### config.mk
export PLATFORM = ihp-sg13g2
export DESIGN_NAME = rglib_rotate_arb
export DESIGN_NICKNAME = d
export VERILOG_FILES = /design/src/rtl/rglib_rotate_arb.sv
export SDC_FILE = /design/constraint.sdc
export NUM_CORES = 1
export LEC_CHECK = 0
export ABC_AREA = 1
export BUFFER_PORTS_ARGS = -buffer_cell sg13g2_buf_2
export CAP_MARGIN = 20
export CORE_MARGIN = 17
export CORE_UTILIZATION = 42
export DETAILED_ROUTE_END_ITERATION = 10
export GPL_TIMING_DRIVEN = 0
export PLACE_DENSITY = 0.74
export SLEW_MARGIN = 20
export SYNTH_ARGS = -nofsm -noshare
export SYNTH_HDL_FRONTEND = slang
export SYNTH_SLANG_ARGS = --single-unit
export TNS_END_PERCENT = 5
### constraint.sdc
create_clock -name clk -period 1.4 [get_ports clk]
set_clock_uncertainty 0.15 [all_clocks]
set_input_delay 0.07 -clock clk [delete_from_list [all_inputs] [get_ports clk]]
set_output_delay 0.07 -clock clk [all_outputs]
set_load 0.005 [all_outputs]
### src/rtl/rglib_rotate_arb.sv
// rglib_rotate_arb: round-robin sharing of one rotator between N_REQ requesters.
// A tag FIFO steers each result back to the requester that issued it.
module rglib_rotate_arb #(
    parameter int N_REQ     = 4,
    parameter int DATA_W    = 32,
    parameter int SHIFT_W   = 5,
    parameter int TAG_DEPTH = 4
) (
    input  logic                       clk,
    input  logic                       reset,
    input  logic [N_REQ-1:0]           i_req_valid,
    output logic [N_REQ-1:0]           o_req_ready,
    input  logic [N_REQ*DATA_W-1:0]    i_req_data,
    input  logic [N_REQ*SHIFT_W-1:0]   i_req_shift,
    input  logic [N_REQ-1:0]           i_req_dir,
    output logic                       o_in_valid,
    output logic [DATA_W-1:0]          o_in_data,
    output logic [SHIFT_W-1:0]         o_in_shift,
    output logic                       o_in_dir,
    input  logic                       i_out_valid,
    input  logic [DATA_W-1:0]          i_out_data,
    output logic [N_REQ-1:0]           o_rsp_valid,
    output logic [DATA_W-1:0]          o_rsp_data,
    input  logic                       i_flush_req,
    output logic                       o_flush_done,
    output logic                       o_err_orphan
);
    localparam int PW = (N_REQ > 1) ? $clog2(N_REQ) : 1;
    localparam int AW = (TAG_DEPTH > 1) ? $clog2(TAG_DEPTH) : 1;
    localparam int CW = $clog2(TAG_DEPTH + 1);
    localparam logic [CW-1:0]    FULL    = CW'(TAG_DEPTH);
    localparam logic [AW-1:0]    LAST    = AW'(TAG_DEPTH - 1);
    localparam logic [PW-1:0]    PTR_RST = PW'(N_REQ - 1);
    localparam logic [N_REQ-1:0] ONE     = N_REQ'(1);

    typedef enum logic [1:0] {RUN, DRAIN, HALT} state_t;

    state_t          r_state, w_next;
    logic [PW-1:0]   r_ptr, w_win, w_idx;
    logic [CW-1:0]   r_cnt;
    logic [AW-1:0]   r_wp, r_rp;
    logic [PW-1:0]   r_tag [TAG_DEPTH];
    logic            w_found, w_en, w_accept, w_pop;

    always_comb begin
        w_found = 1'b0;
        w_win   = '0;
        w_idx   = '0;
        for (int k = 1; k <= N_REQ; k++) begin
            w_idx = PW'((int'(r_ptr) + k) % N_REQ);
            if (!w_found && i_req_valid[w_idx]) begin
                w_found = 1'b1;
                w_win   = w_idx;
            end
        end
    end

    // Full check uses the pre-update count, so a same-cycle pop never frees a slot early.
    assign w_en         = reset && r_state == RUN && !i_flush_req && r_cnt < FULL;
    assign w_accept     = w_en && w_found;
    assign w_pop        = i_out_valid && r_cnt != '0;
    assign o_req_ready  = w_accept ? (ONE << w_win) : '0;
    assign o_flush_done = r_state == HALT;

    always_comb begin
        w_next = r_state;
        w_next = (r_state == RUN && i_flush_req)   ? DRAIN :
                 (r_state == DRAIN && r_cnt == '0) ? HALT  :
                 (r_state == HALT && !i_flush_req) ? RUN   : r_state;
    end

    always_ff @(posedge clk) begin
        if (!reset) begin
            r_state      <= RUN;
            r_ptr        <= PTR_RST;
            r_cnt        <= '0;
            r_wp         <= '0;
            r_rp         <= '0;
            o_in_valid   <= 1'b0;
            o_in_data    <= '0;
            o_in_shift   <= '0;
            o_in_dir     <= 1'b0;
            o_rsp_valid  <= '0;
            o_rsp_data   <= '0;
            o_err_orphan <= 1'b0;
        end else begin
            r_state     <= w_next;
            o_in_valid  <= w_accept;
            o_rsp_valid <= w_pop ? (ONE << r_tag[r_rp]) : '0;
            r_cnt       <= r_cnt + CW'(w_accept) - CW'(w_pop);
            if (w_accept) begin
                o_in_data     <= i_req_data[w_win*DATA_W +: DATA_W];
                o_in_shift    <= i_req_shift[w_win*SHIFT_W +: SHIFT_W];
                o_in_dir      <= i_req_dir[w_win];
                r_ptr         <= w_win;
                r_tag[r_wp]   <= w_win;
                r_wp          <= (r_wp == LAST) ? '0 : r_wp + 1'b1;
            end
            if (w_pop) begin
                o_rsp_data <= i_out_data;
                r_rp       <= (r_rp == LAST) ? '0 : r_rp + 1'b1;
            end
            if (i_out_valid && r_cnt == '0)
                o_err_orphan <= 1'b1;
        end
    end
endmodule

**Word level (Yosys, flattened, before mapping)**

Memories as Yosys holds them, arrays and structs flattened. A register that Yosys moved wholly into a read port is not among the register bits.
Index checks and enable logic that the tools add are counted.
W data, S select, Z words.

- Order comparisons: 6
- Bitwise gates (word level): 1
- $add $sub $neg: 8
- Equality and inequality tests: 4
- $mul: 1
- Shift-type cells: 4
- Reduce and logical (&&, ||, !) cells: 23
- Multiplexer cells: 29

Operator list:

| operator | count |
|---|---|
| $shiftx A128 B8 Y32 | 1 |
| $mux W2 | 10 |
| $shiftx A20 B6 Y5 | 1 |
| $lt A2 B3 Y1 const B | 5 |
| $mux W1 | 13 |
| $logic_and A1 B1 Y1 | 12 |
| $bmux W1 S2 | 5 |
| $add A2 B1 Y2 const B | 4 |
| $shl A1 B2 Y4 const A | 2 |
| $eq A2 B2 Y1 const B | 3 |
| $reduce_bool A3 Y1 | 2 |
| $mul A2 B3 Y5 const B | 1 |
| $add A2 B2 Y2 const B | 2 |
| $logic_not A1 Y1 | 4 |
| $mux W4 | 1 |
| $add A3 B1 Y3 | 1 |
| $logic_not A3 Y1 | 1 |
| $lt A3 B3 Y1 const B | 1 |
| $sub A3 B1 Y3 | 1 |
| $eq A2 B1 Y1 const B | 1 |
| $logic_not A2 Y1 | 1 |
| $reduce_and A2 Y1 | 1 |
| $reduce_bool A2 Y1 | 1 |
| $reduce_or A2 Y1 | 1 |
| $not A1 Y1 | 1 |

- RAM bits: 8
- Word-level logic and storage cells: 90
- Register bits after elaboration: 87
- Output and inout bits: 81
- Bits of input ports: 192
- Memories: 1

Memories:

| name | depth | bits a word | read ports | clocked after Yosys merged registers in | write ports | RTL line | RTL |
|---|---|---|---|---|---|---|---|
| r_tag | 4 | 2 | 1 | 1 | 1 | 42 | `logic [PW-1:0] r_tag [TAG_DEPTH];` |

**Logic depth before layout (Yosys ltp)**

Gate-level depths: netlist (run 1).

- Depth after elaboration: 17
- Depth in mapped cells: 18

**Least setup slack after synthesis (run 1)**

OpenSTA, ideal clock, no wires.

- Path kind: flip-flop to flip-flop
- Start point: register r_ptr[0]
- End point: register o_in_data[27]
- Setup time: 0.121 ns
- Cell stages (with the launch flop): 17
- Clock period less this slack: 1.491 ns
- Arrival: 1.219 ns
- Path slack: -0.091 ns
- Data required time: 1.129 ns
- Path through: dfrbpq_1 buf_8 buf_16 xor2_1 nand2_2 nand2_2 inv_2 nand2_1 nand2_1 nand2_2 buf_8 nor2_2 buf_8 buf_8 a21oi_1 nor2b_1 nor2_2

- Cells in the longest elaborated chain, start to end: 14
- Elaborated cells between the ends (all ways): 28

Ends and longest elaborated chain:

| item | RTL line | RTL |
|---|---|---|
| from (decl) | 39 | `logic [PW-1:0] r_ptr, w_win, w_idx;` |
| from (signal assigned) | 95 | `r_ptr <= w_win;` |
| $add A2 B1 Y2 | 50 | `w_idx = PW'((int'(r_ptr) + k) % N_REQ);` |
| $bmux W1 S2 | 51 | `if (!w_found && i_req_valid[w_idx]) begin` |
| $mux W1 (not written as such) | 51 |  |
| $mux W1 | 51 |  |
| $logic_not A1 Y1 | 51 |  |
| $logic_and A1 B1 Y1 | 51 |  |
| $mux W1 | 51 |  |
| $logic_not A1 Y1 | 51 |  |
| $logic_and A1 B1 Y1 | 51 |  |
| $mux W1 | 51 |  |
| $logic_not A1 Y1 | 51 |  |
| $logic_and A1 B1 Y1 | 51 |  |
| $mux W2 or $mux W1 (tied branches) | 51 |  |
| $shiftx A128 B8 Y32 or $logic_and A1 B1 Y1 (tied branches) | 92, 60 |  |
| to (signal assigned) | 92 | `o_in_data <= i_req_data[w_win*DATA_W +: DATA_W];` |
| to (decl) | 17 | `output logic [DATA_W-1:0] o_in_data,` |

Parallel ways exist; a longest one is shown, timed or not. The select of a mux whose other input is x is not followed.
A chain may end at the register's enable or synchronous reset.

**Worst setup path after layout (run 1)**

- Start point: register r_ptr[0]
- End point: register o_in_data[13]

Same word-level chain as after synthesis.

==> flow_summary_export.csv, run 1 <==
group,metric,value,unit
drt,wl,48.3,mm
timing,worst_pin_slew,0.254,ns
critical_path,path_cells,"buf_8 -> buf_16 -> buf_16 -> xor2_1 -> nand2_2 -> nand2_2 -> nand2_2 -> nand3_1 -> nand2_2 -> buf_16 -> nor2_2 -> buf_8 -> buf_16 -> buf_2 -> a21oi_2 -> nor2b_1 -> nor2_1",
finish,nNetsFinal,1595,
synth,avgSynthCellArea,13.8,µm²
cts,cts-htree-levels,4,
synth,synth.distinct_cells,25,
critical_path,crit_slowest_cell,"dfrbpq_1",
timing,layout_setup_ws,-0.568,ns
finish,finalInstanceArea,19500,µm²
worst_hold_path,min_path_type,"input pin to flop",
critical_path,crit_buf_inv,7,
synth,syn_area,10500,µm²
synth,synthTopCellsByCount,"nand3_1, dfrbpq_1, a21oi_1",
timing,slew_headroom,89.9,%
place,placed_area,14000,µm²
status,status,"complete, but fails checks",
die,num_io_pins,273,
power_and_ir_drop,p_int,9.92,mW
critical_path,crit_family,"simple AND/OR/NAND/NOR gates",
grt,antenna_found_initial,0,
synth,ys.warnings.count,1,
power_and_ir_drop,swShare,31.3,%
cts,cts_sinks,97,
status,violations,"fanout limit, setup timing",
timing,finalSetupViolCount,55,
finish,syn2layout_area_growth,86.4,%
timing,post-route-period-util,141,%
flow_run,timing.max_cap.violations,0,
place,port_buffers,271,
critical_path,worstSetupStartpoint,"r_ptr[0]",
finish,n_antenna_cell,0,
finish,finalNonFillerCells,1416,
drt,vias,8898,
timing,drv_slew,0,
cts,clkTransAtPathRegs,0.03,ns
timing,drv_fanout,1,
drt,drc,0,
critical_path,path_max_fanout,8,
critical_path,criticalPathCategory,"flop to flop",
grt,grt_pass1_vias,8121,
worst_hold_path,hp-start,"reset",
drt,postRouteAntennaNets,0,
critical_path,r2r-start,"r_ptr[0]",
die,core_area,24400,µm²
timing,fmax,508,MHz
die,fp.dieH,192,µm
critical_path,critPathMaxStageDelay,0.19,ns
synth,syn_inst,758,
synth,synth_top_area_share,45.4,%
finish,drive_above_1_share,33.1,%
die,rows,41,
power_and_ir_drop,p_sw,4.51,mW
synth,synth_area_leaders,"dfrbpq_1, nand3_1, a21oi_1",
critical_path,critPathLaunchType,"flop",
power_and_ir_drop,powerDensity,741,nW/µm²
power_and_ir_drop,peakVddDrop,8.68,mV
synth,ys.flop_type,"dfrbpq_1",
grt,grt_max_degree,17,
critical_path,required,1.40,ns
synth,synth_most_common_cell,"nand3_1",
synth,yosys.area.top_type,"dfrbpq_1",
die,start_util,42.9,%
place,dp_slack,-0.976,ns
cts,cts_root_buf,"buf_8",
die,tapCellCount,0,
timing,finalHoldViolations,0,
cts,clockBufferDepth,2,
drt,drt_iter0_drc,994,
synth,ys_ff_latch,97,
grt,grt_overflow_total,0,
timing,rsz0062_at_grt,"true",
place,place_inst,1179,
power_and_ir_drop,seq_power_share,34.3,%
timing,finalCriticalPeriod,1.97,ns
grt,grt.total_usage,15.4,%
finish,utilization,79.9,%
die,fp.dieW,192,µm
power_and_ir_drop,comb_power_share,47.2,%
place,hpwl,25.3,mm
drt,drt_pass1_iterations,5,
critical_path,end_kind,"flop",
cts,clk_latency,0.31,ns
cts,cts_tree,"built",
power_and_ir_drop,power_frac_clock,18.6,%
die,die_area,36800,µm²
place,gp_congestion,0.612,
cts,numCtsBuffers,17,
grt,grt_pass1_wl,62.8,mm
power_and_ir_drop,p_leak,553,nW
critical_path,worstPathArrival,1.97,ns
synth,yosysSeqAreaShare,45.4,%
drt,viasPerCell,6.28,
drt,routedWlPerCell,34.1,µm
[worst paths after layout]
| path | slack (ns) | cells after the start | endpoint |
|---|---|---|---|
| worst min-delay path | 0.07 | 4 | o_rsp_valid[2] |
| worst max register to register | -0.57 | 17 | o_in_data[13] |
| worst max-delay path | -0.57 | 17 | o_in_data[13] |
| worst min register to register | 0.13 | 2 | o_rsp_data[1] |
[metal layers]
| metal | part of all wire, % | global-route usage, % | wire length (µm) |
|---|---|---|---|
| Metal2 | 44 | 38.5 | 21300 |
| Metal3 | 38 | 22.0 | 18500 |
| Metal4 | 17 | 3.20 | 8170 |
| Metal5 | 0.56 | 0 | 272 |
[placed cells by master, fill, tap and decap left out]
cell type      instances
inv_8                  1
dfrbpq_1              97
a21oi_2                9
inv_1                 88
buf_4                  9
nand4_1                2
buf_8                 29
buf_1                 42
inv_2                  1
buf_2                298
a22oi_1                1
nand2_2               47
nor3_2                 4
xnor2_1                3
dlygate4sd3_1        187
tiehi                 97
buf_16                38
nor2_1                52
nor2b_1               45
nand2_1               40
nand3_1              139
xor2_1                 1
nor2_2                11
inv_4                  1
nor2b_2               21
nor3_1                 5
and3_1                 2
a21oi_1               73
o21ai_1               73
[worst min-delay path, stage by stage]
cell     delay [ns]
buf_2          0.07
buf_1          0.20
nand4_1        0.11
nor2b_1        0.04
[power by group through the flow]
stage / Sequential [mW] / Combinational [mW] / Clock [mW]
after global routing: 4.99 / 7.11 / 2.81
after floorplan: 4.92 / 2.37 / 0
final: 4.95 / 6.81 / 2.68
after CTS: 4.91 / 5.60 / 2.67
after global placement: 4.92 / 3.72 / 0
after detailed placement: 4.94 / 4.03 / 0
[logic make-up (layout without fill, tap and decap cells)]
group           after synthesis  after routing  share of synthesized area [%]
compound gates              156            156                           13.6
xor+xnor                      4              4                          0.555
buf+inv                     132            694                           10.1
flops                        97             97                           45.4
other cells                   1             97                         0.0694
simple gates                368            368                           30.3
[sequential cells by signal, summed over array words and instances (netlist names), named ones only]
signal and count:
o_in_data 32, o_rsp_data 32, r_tag 8, o_in_shift 5
o_rsp_valid 4, r_cnt 3, r_ptr 2, r_rp 2
r_state 2, r_wp 2, o_err_orphan 1, o_in_dir 1
o_in_valid 1
[timing repair]
item / in CTS / in global routing
hold buffers: 187 / 0
cloned: 0 / 0
gates resized for setup: 139 / 85
pin swaps: 25 / 38
setup endpoints to repair: 84 / 83
hold endpoints to repair: 73 / 0
setup buffers: 12 / 7
[area by class of cell]
cell class / instances / area, µm²
repair buffers: 531 / 6950
flip-flops and latches: 97 / 4750
plain buffers: 55 / 905
fillers: 818 / 4910
multi-input cells: 528 / 4920
clock inverters: 15 / 81.6
tie cells: 97 / 704
inverters: 76 / 434
clock buffers: 17 / 749
[through the flow]
step / setup TNS, ns / power, mW / hold WS [ns]
after detailed placement: -43.90 / 8.97 / 0.124
after global placement: -10.08 / 8.64 / 0.120
after global routing: -26.24 / 14.9 / 0.0705
after floorplan: -2.00 / 7.29 / 0.0411
final: -20.90 / 14.4 / 0.0664
after CTS: -16.76 / 13.2 / 0.0327
Note: power is estimated with default switching activity, not from simulation.
==> run 2, diff against run 1 <==
--- a/config.mk
+++ b/config.mk
@@ -6,13 +6,12 @@
 export NUM_CORES = 1
 export LEC_CHECK = 0
 export ABC_AREA = 1
-export BUFFER_PORTS_ARGS = -buffer_cell sg13g2_buf_2
 export CAP_MARGIN = 20
-export CORE_MARGIN = 17
+export CORE_MARGIN = 20
 export CORE_UTILIZATION = 42
 export DETAILED_ROUTE_END_ITERATION = 10
+export DONT_BUFFER_PORTS = 1
 export GPL_TIMING_DRIVEN = 0
-export PLACE_DENSITY = 0.74
 export SLEW_MARGIN = 20
 export SYNTH_ARGS = -nofsm -noshare
 export SYNTH_HDL_FRONTEND = slang
==> flow_summary_export.csv, run 2 (same netlist as run 1, synthesis figures left out) <==
group,metric,value,unit
status,status,"complete, but fails checks",
status,violations,"fanout limit, setup timing",
grt,metal3_usage,19.1,%
grt,grt_pass1_wl,53.6,mm
finish,n_antenna_cell,0,
place,place_inst,908,
finish,finalInstanceArea,16800,µm²
timing,finalHoldViolations,0,
timing,fmax,535,MHz
drt,vias,6965,
timing,hold_slack,0.118,ns
timing,finalSetupViolCount,55,
timing,worst_pin_slew,0.259,ns
finish,final_cell_mix,"dlygate4sd3_1, nand3_1, dfrbpq_1, tiehi, inv_1",
die,fp.dieH,198,µm
cts,cts_sinks,97,
drt,drt_pass1_iterations,5,
die,start_util,42.9,%
die,fp.dieW,198,µm
drt,postRouteAntennaNets,0,
drt,wl_metal4,4.39,mm
drt,drt_iter0_drc,656,
finish,nNetsFinal,1328,
timing,layout_setup_ws,-0.469,ns
cts,clockBufferDepth,2,
drt,wl,38.3,mm
power_and_ir_drop,power.total,13.3,mW
place,gp_congestion,0.631,
grt,grt_pass1_vias,6760,
critical_path,end_kind,"flop",
die,num_io_pins,273,
grt,metal4_usage,2.61,%
cts,cts_tree,"built",
drt,viasPerCell,6.06,
flow_run,timing.max_cap.violations,0,
timing,finalCriticalPeriod,1.87,ns
finish,top_regs,"o_in_data (32), o_rsp_data (32), r_tag (8)",
power_and_ir_drop,powerDensity,792,nW/µm²
timing,slew_headroom,89.7,%
finish,final_common_cell,"dlygate4sd3_1",
finish,finalNonFillerCells,1149,
timing,post-route-period-util,134,%
critical_path,worstPathArrival,1.88,ns
finish,utilization,69.0,%
drt,wl_metal2,17.7,mm
critical_path,path_max_fanout,8,
critical_path,criticalPathCategory,"flop to flop",
finish,syn2layout_area_growth,61.0,%
cts,clkTransAtPathRegs,0.03,ns
grt,grt_max_degree,17,
timing,fin_tns_setup,-18.68,ns
place,placed_area,11500,µm²
timing,drv_slew,0,
place,port_buffers,0,
power_and_ir_drop,p_leak,653,nW
grt,grt_use_metal2,30.2,%
power_and_ir_drop,peakVddDrop,10.1,mV
die,rows,41,
drt,drc,0,
place,hpwl,24.5,mm
grt,grt.total_usage,12.6,%
drt,routedWlPerCell,33.3,µm
cts,cts_root_buf,"buf_8",
grt,top_usage_layer,"Metal2",
critical_path,critPathLaunchType,"flop",
timing,rsz0062_at_grt,"true",
die,core_area,24400,µm²
worst_hold_path,min_path_type,"input pin to flop",
cts,clk_latency,0.30,ns
die,tapCellCount,0,
grt,antenna_found_initial,0,
die,die_area,39100,µm²
grt,grt_overflow_total,0,
cts,numCtsBuffers,17,
place,dp_slack,-1.24,ns
cts,cts-htree-levels,4,
timing,drv_fanout,1,
critical_path,required,1.41,ns
drt,wl_metal3,16.1,mm
finish,drive_above_1_share,15.5,%
[run 2: worst max-delay path, stage by stage, from the launching register on]
cell and delay [ns]:
dfrbpq_1 0.18, buf_8 0.09, buf_16 0.07, buf_16 0.07
xor2_1 0.13, nand2_2 0.09, nand2_2 0.05, nand2_2 0.06
nand3_1 0.05, nand2_2 0.09, buf_16 0.10, nor2_2 0.08
buf_8 0.09, buf_16 0.07, buf_16 0.07, buf_16 0.07
nand2_1 0.05, nor2b_1 0.10, a21oi_1 0.09
[run 2: repair_timing]
item / 4_1_cts / 5_1_grt
setup buffers: 18 / 6
hold endpoints to repair: 83 / 0
pin swaps: 16 / 20
setup endpoints to repair: 86 / 89
cloned: 0 / 0
gates resized for setup: 95 / 93
hold buffers: 187 / 0
[run 2: path summary, 6_finish.rpt]
path | startpoint | endpoint | slack [ns] | depth (start not counted)
hold / removal | i_req_valid[1] | o_in_valid | 0.12 | 7
setup reg to reg | r_ptr[0] | o_in_data[30] | -0.47 | 18
hold reg to reg | r_tag[2][0] | r_tag[2][0] | 0.14 | 2
setup / recovery | r_ptr[0] | o_in_data[30] | -0.47 | 18
[run 2: layout make-up]
cell class / count / area, µm²
buffer: 54 / 833
clock buffer: 17 / 749
clock inverter: 15 / 81.6
fill: 1064 / 7570
inverter: 76 / 435
multi-input combinational: 528 / 4840
sequential: 97 / 4750
tie: 97 / 704
timing repair buffer: 265 / 4440
[run 2: routing by layer]
| layer | up-vias | share of wire [%] |
|---|---|---|
| Metal1 | 3259 | - |
| Metal2 | 3164 | 46 |
| Metal3 | 532 | 42 |
| Metal4 | 10 | 11 |
| Metal5 | - | 0.14 |
[run 2: power by group]
group          total [mW]  internal, mW  switching, mW
Combinational        5.65          2.93           2.72
Clock                2.62          1.74          0.878
Sequential           5.06          4.70          0.365
==> run 3, diff against run 2 <==
--- a/config.mk
+++ b/config.mk
@@ -9,6 +9,7 @@
 export CAP_MARGIN = 20
 export CORE_MARGIN = 20
 export CORE_UTILIZATION = 42
+export CTS_BUF_LIST = sg13g2_buf_8
 export DETAILED_ROUTE_END_ITERATION = 10
 export DONT_BUFFER_PORTS = 1
 export GPL_TIMING_DRIVEN = 0
==> flow_summary_export.csv, run 3 (same netlist as run 1, synthesis figures left out) <==
group,metric,value,unit
drt,drt_pass1_iterations,5,
drt,drc,0,
power_and_ir_drop,seq_power_share,41.7,%
cts,cts_tree,"built",
grt,grt_pass1_vias,6715,
finish,utilization,66.6,%
timing,fmax,531,MHz
place,gp_congestion,0.631,
timing,drv_slew,0,
cts,clkTransAtPathRegs,0.03,ns
critical_path,criticalPathCategory,"flop to flop",
drt,wl_metal3,15.9,mm
die,die_area,39100,µm²
finish,final_common_cell,"dlygate4sd3_1",
flow_run,timing.max_cap.violations,0,
die,fp.dieW,198,µm
grt,grt_overflow_total,0,
die,core_area,24400,µm²
cts,clk_latency,0.23,ns
critical_path,required,1.37,ns
timing,hold_slack,0.142,ns
grt,grt_max_degree,17,
power_and_ir_drop,p_sw,3.76,mW
drt,vias,6880,
worst_hold_path,min_path_type,"flop to flop",
die,fp.dieH,198,µm
power_and_ir_drop,comb_power_share,44.5,%
cts,clockBufferDepth,2,
finish,top_regs,"o_in_data (32), o_rsp_data (32), r_tag (8)",
cts,numCtsBuffers,17,
finish,fillers,1137,
timing,finalCriticalPeriod,1.88,ns
cts,cts_sinks,97,
timing,fin_tns_setup,-19.47,ns
die,start_util,42.9,%
die,tapCellCount,0,
drt,drt_iter0_drc,556,
timing,layout_setup_ws,-0.481,ns
place,dp_slack,-1.24,ns
finish,drive_above_1_share,15.4,%
grt,grt_pass1_wl,52.7,mm
timing,slew_headroom,90.2,%
drt,viasPerCell,6.04,
power_and_ir_drop,peakVddDrop,9.66,mV
power_and_ir_drop,powerDensity,744,nW/µm²
critical_path,end_kind,"flop",
timing,worst_pin_slew,0.247,ns
cts,cts-htree-levels,4,
cts,cts_root_buf,"buf_8",
critical_path,critPathLaunchType,"flop",
drt,postRouteAntennaNets,0,
power_and_ir_drop,p_leak,667,nW
timing,drv_fanout,1,
timing,post-route-period-util,134,%
drt,wl_metal4,3.86,mm
timing,finalHoldViolations,0,
finish,syn2layout_area_growth,55.5,%
critical_path,path_max_fanout,8,
die,num_io_pins,273,
grt,antenna_found_initial,0,
place,port_buffers,0,
die,rows,41,
place,hpwl,24.5,mm
finish,nNetsFinal,1319,
drt,wl,37.8,mm
timing,finalSetupViolCount,56,
status,violations,"fanout limit, setup timing",
drt,routedWlPerCell,33.1,µm
timing,rsz0062_at_grt,"true",
critical_path,worstPathArrival,1.85,ns
status,status,"complete, but fails checks",
finish,n_antenna_cell,0,
grt,grt.total_usage,12.4,%
drt,wl_metal2,17.9,mm
power_and_ir_drop,power_frac_clock,13.8,%
power_and_ir_drop,power.total,12.1,mW
power_and_ir_drop,p_int,8.33,mW
finish,final_cell_mix,"dlygate4sd3_1, nand3_1, dfrbpq_1, tiehi, inv_1",
power_and_ir_drop,swShare,31.1,%
[run 3: cell types whose count changed in the layout (fill, tap and decap cells not counted), sizes merged]
| cell | previous run | this run |
|---|---|---|
| buf | 149 | 140 |
[run 3: path summary, 6_finish.rpt]
kind / startpoint / end / slack, ns / depth (start not counted)
hold reg to reg: r_tag[2][0] / r_tag[2][0] / 0.14 / 2
hold / removal: r_tag[2][0] / r_tag[2][0] / 0.14 / 2
setup reg to reg: r_ptr[0] / o_in_data[14] / -0.48 / 20
setup / recovery: r_ptr[0] / o_in_data[14] / -0.48 / 20
[run 3: area by class of cell]
cell class | instances | area [µm²] | area share [%]
multi-input combinational | 528 | 4820 | 29.7
buffer | 55 | 806 | 4.96
inverter | 76 | 435 | 2.68
clock buffer | 17 | 401 | 2.47
sequential | 97 | 4750 | 29.2
clock inverter | 15 | 81.6 | 0.502
tie | 97 | 704 | 4.33
timing repair buffer | 255 | 4250 | 26.2
[run 3: power groups by stage]
stage                     combinational [mW]  clock, mW  sequential (mW)
after floorplan                         2.37          0             4.92
after global placement                  3.08          0             5.09
after detailed placement                3.39          0             5.10
after CTS                               4.82       1.69             5.06
after global routing                    5.70       1.79             5.10
final                                   5.38       1.67             5.05
[run 3: critical path, stage by stage (launching register included)]
cell and delay, ns:
dfrbpq_1 0.18, buf_8 0.09, buf_16 0.07, buf_16 0.07, nand2_1 0.04, nand2_1 0.07
nand2_2 0.05, nand3_1 0.13, nand2_2 0.07, nand2_2 0.05, nand2_2 0.06, buf_16 0.09
nor2_2 0.04, buf_8 0.08, buf_16 0.07, buf_16 0.07, buf_16 0.08, nand2_2 0.03
nand3_1 0.12, nor2b_1 0.10, nor2b_2 0.04
[run 3: what timing repair did]
action,CTS,global route
hold endpoints to repair,77,0
pin swaps,19,12
endpoints found under the setup margin,87,83
cloned,0,0
gates resized for setup,128,47
hold buffers,187,0
setup buffers,10,4
[run 3: metal layers]
metal / vias to the layer above / part of all wire (%) / global-route usage, %
Metal3: 472 / 42 / 18.8
Metal1: 3232 / - / -
Metal2: 3160 / 47 / 29.5
Metal4: 16 / 10 / 2.72
Metal5: - / 0.38 / 0.0715
[run 3: per-stage QoR]
stage                     cells  area [µm²]
after floorplan             854       11200
after global placement      854       11200
after detailed placement    908       11500
after CTS                  1136       16000
after global routing       1140       16300
final                      1140       16300
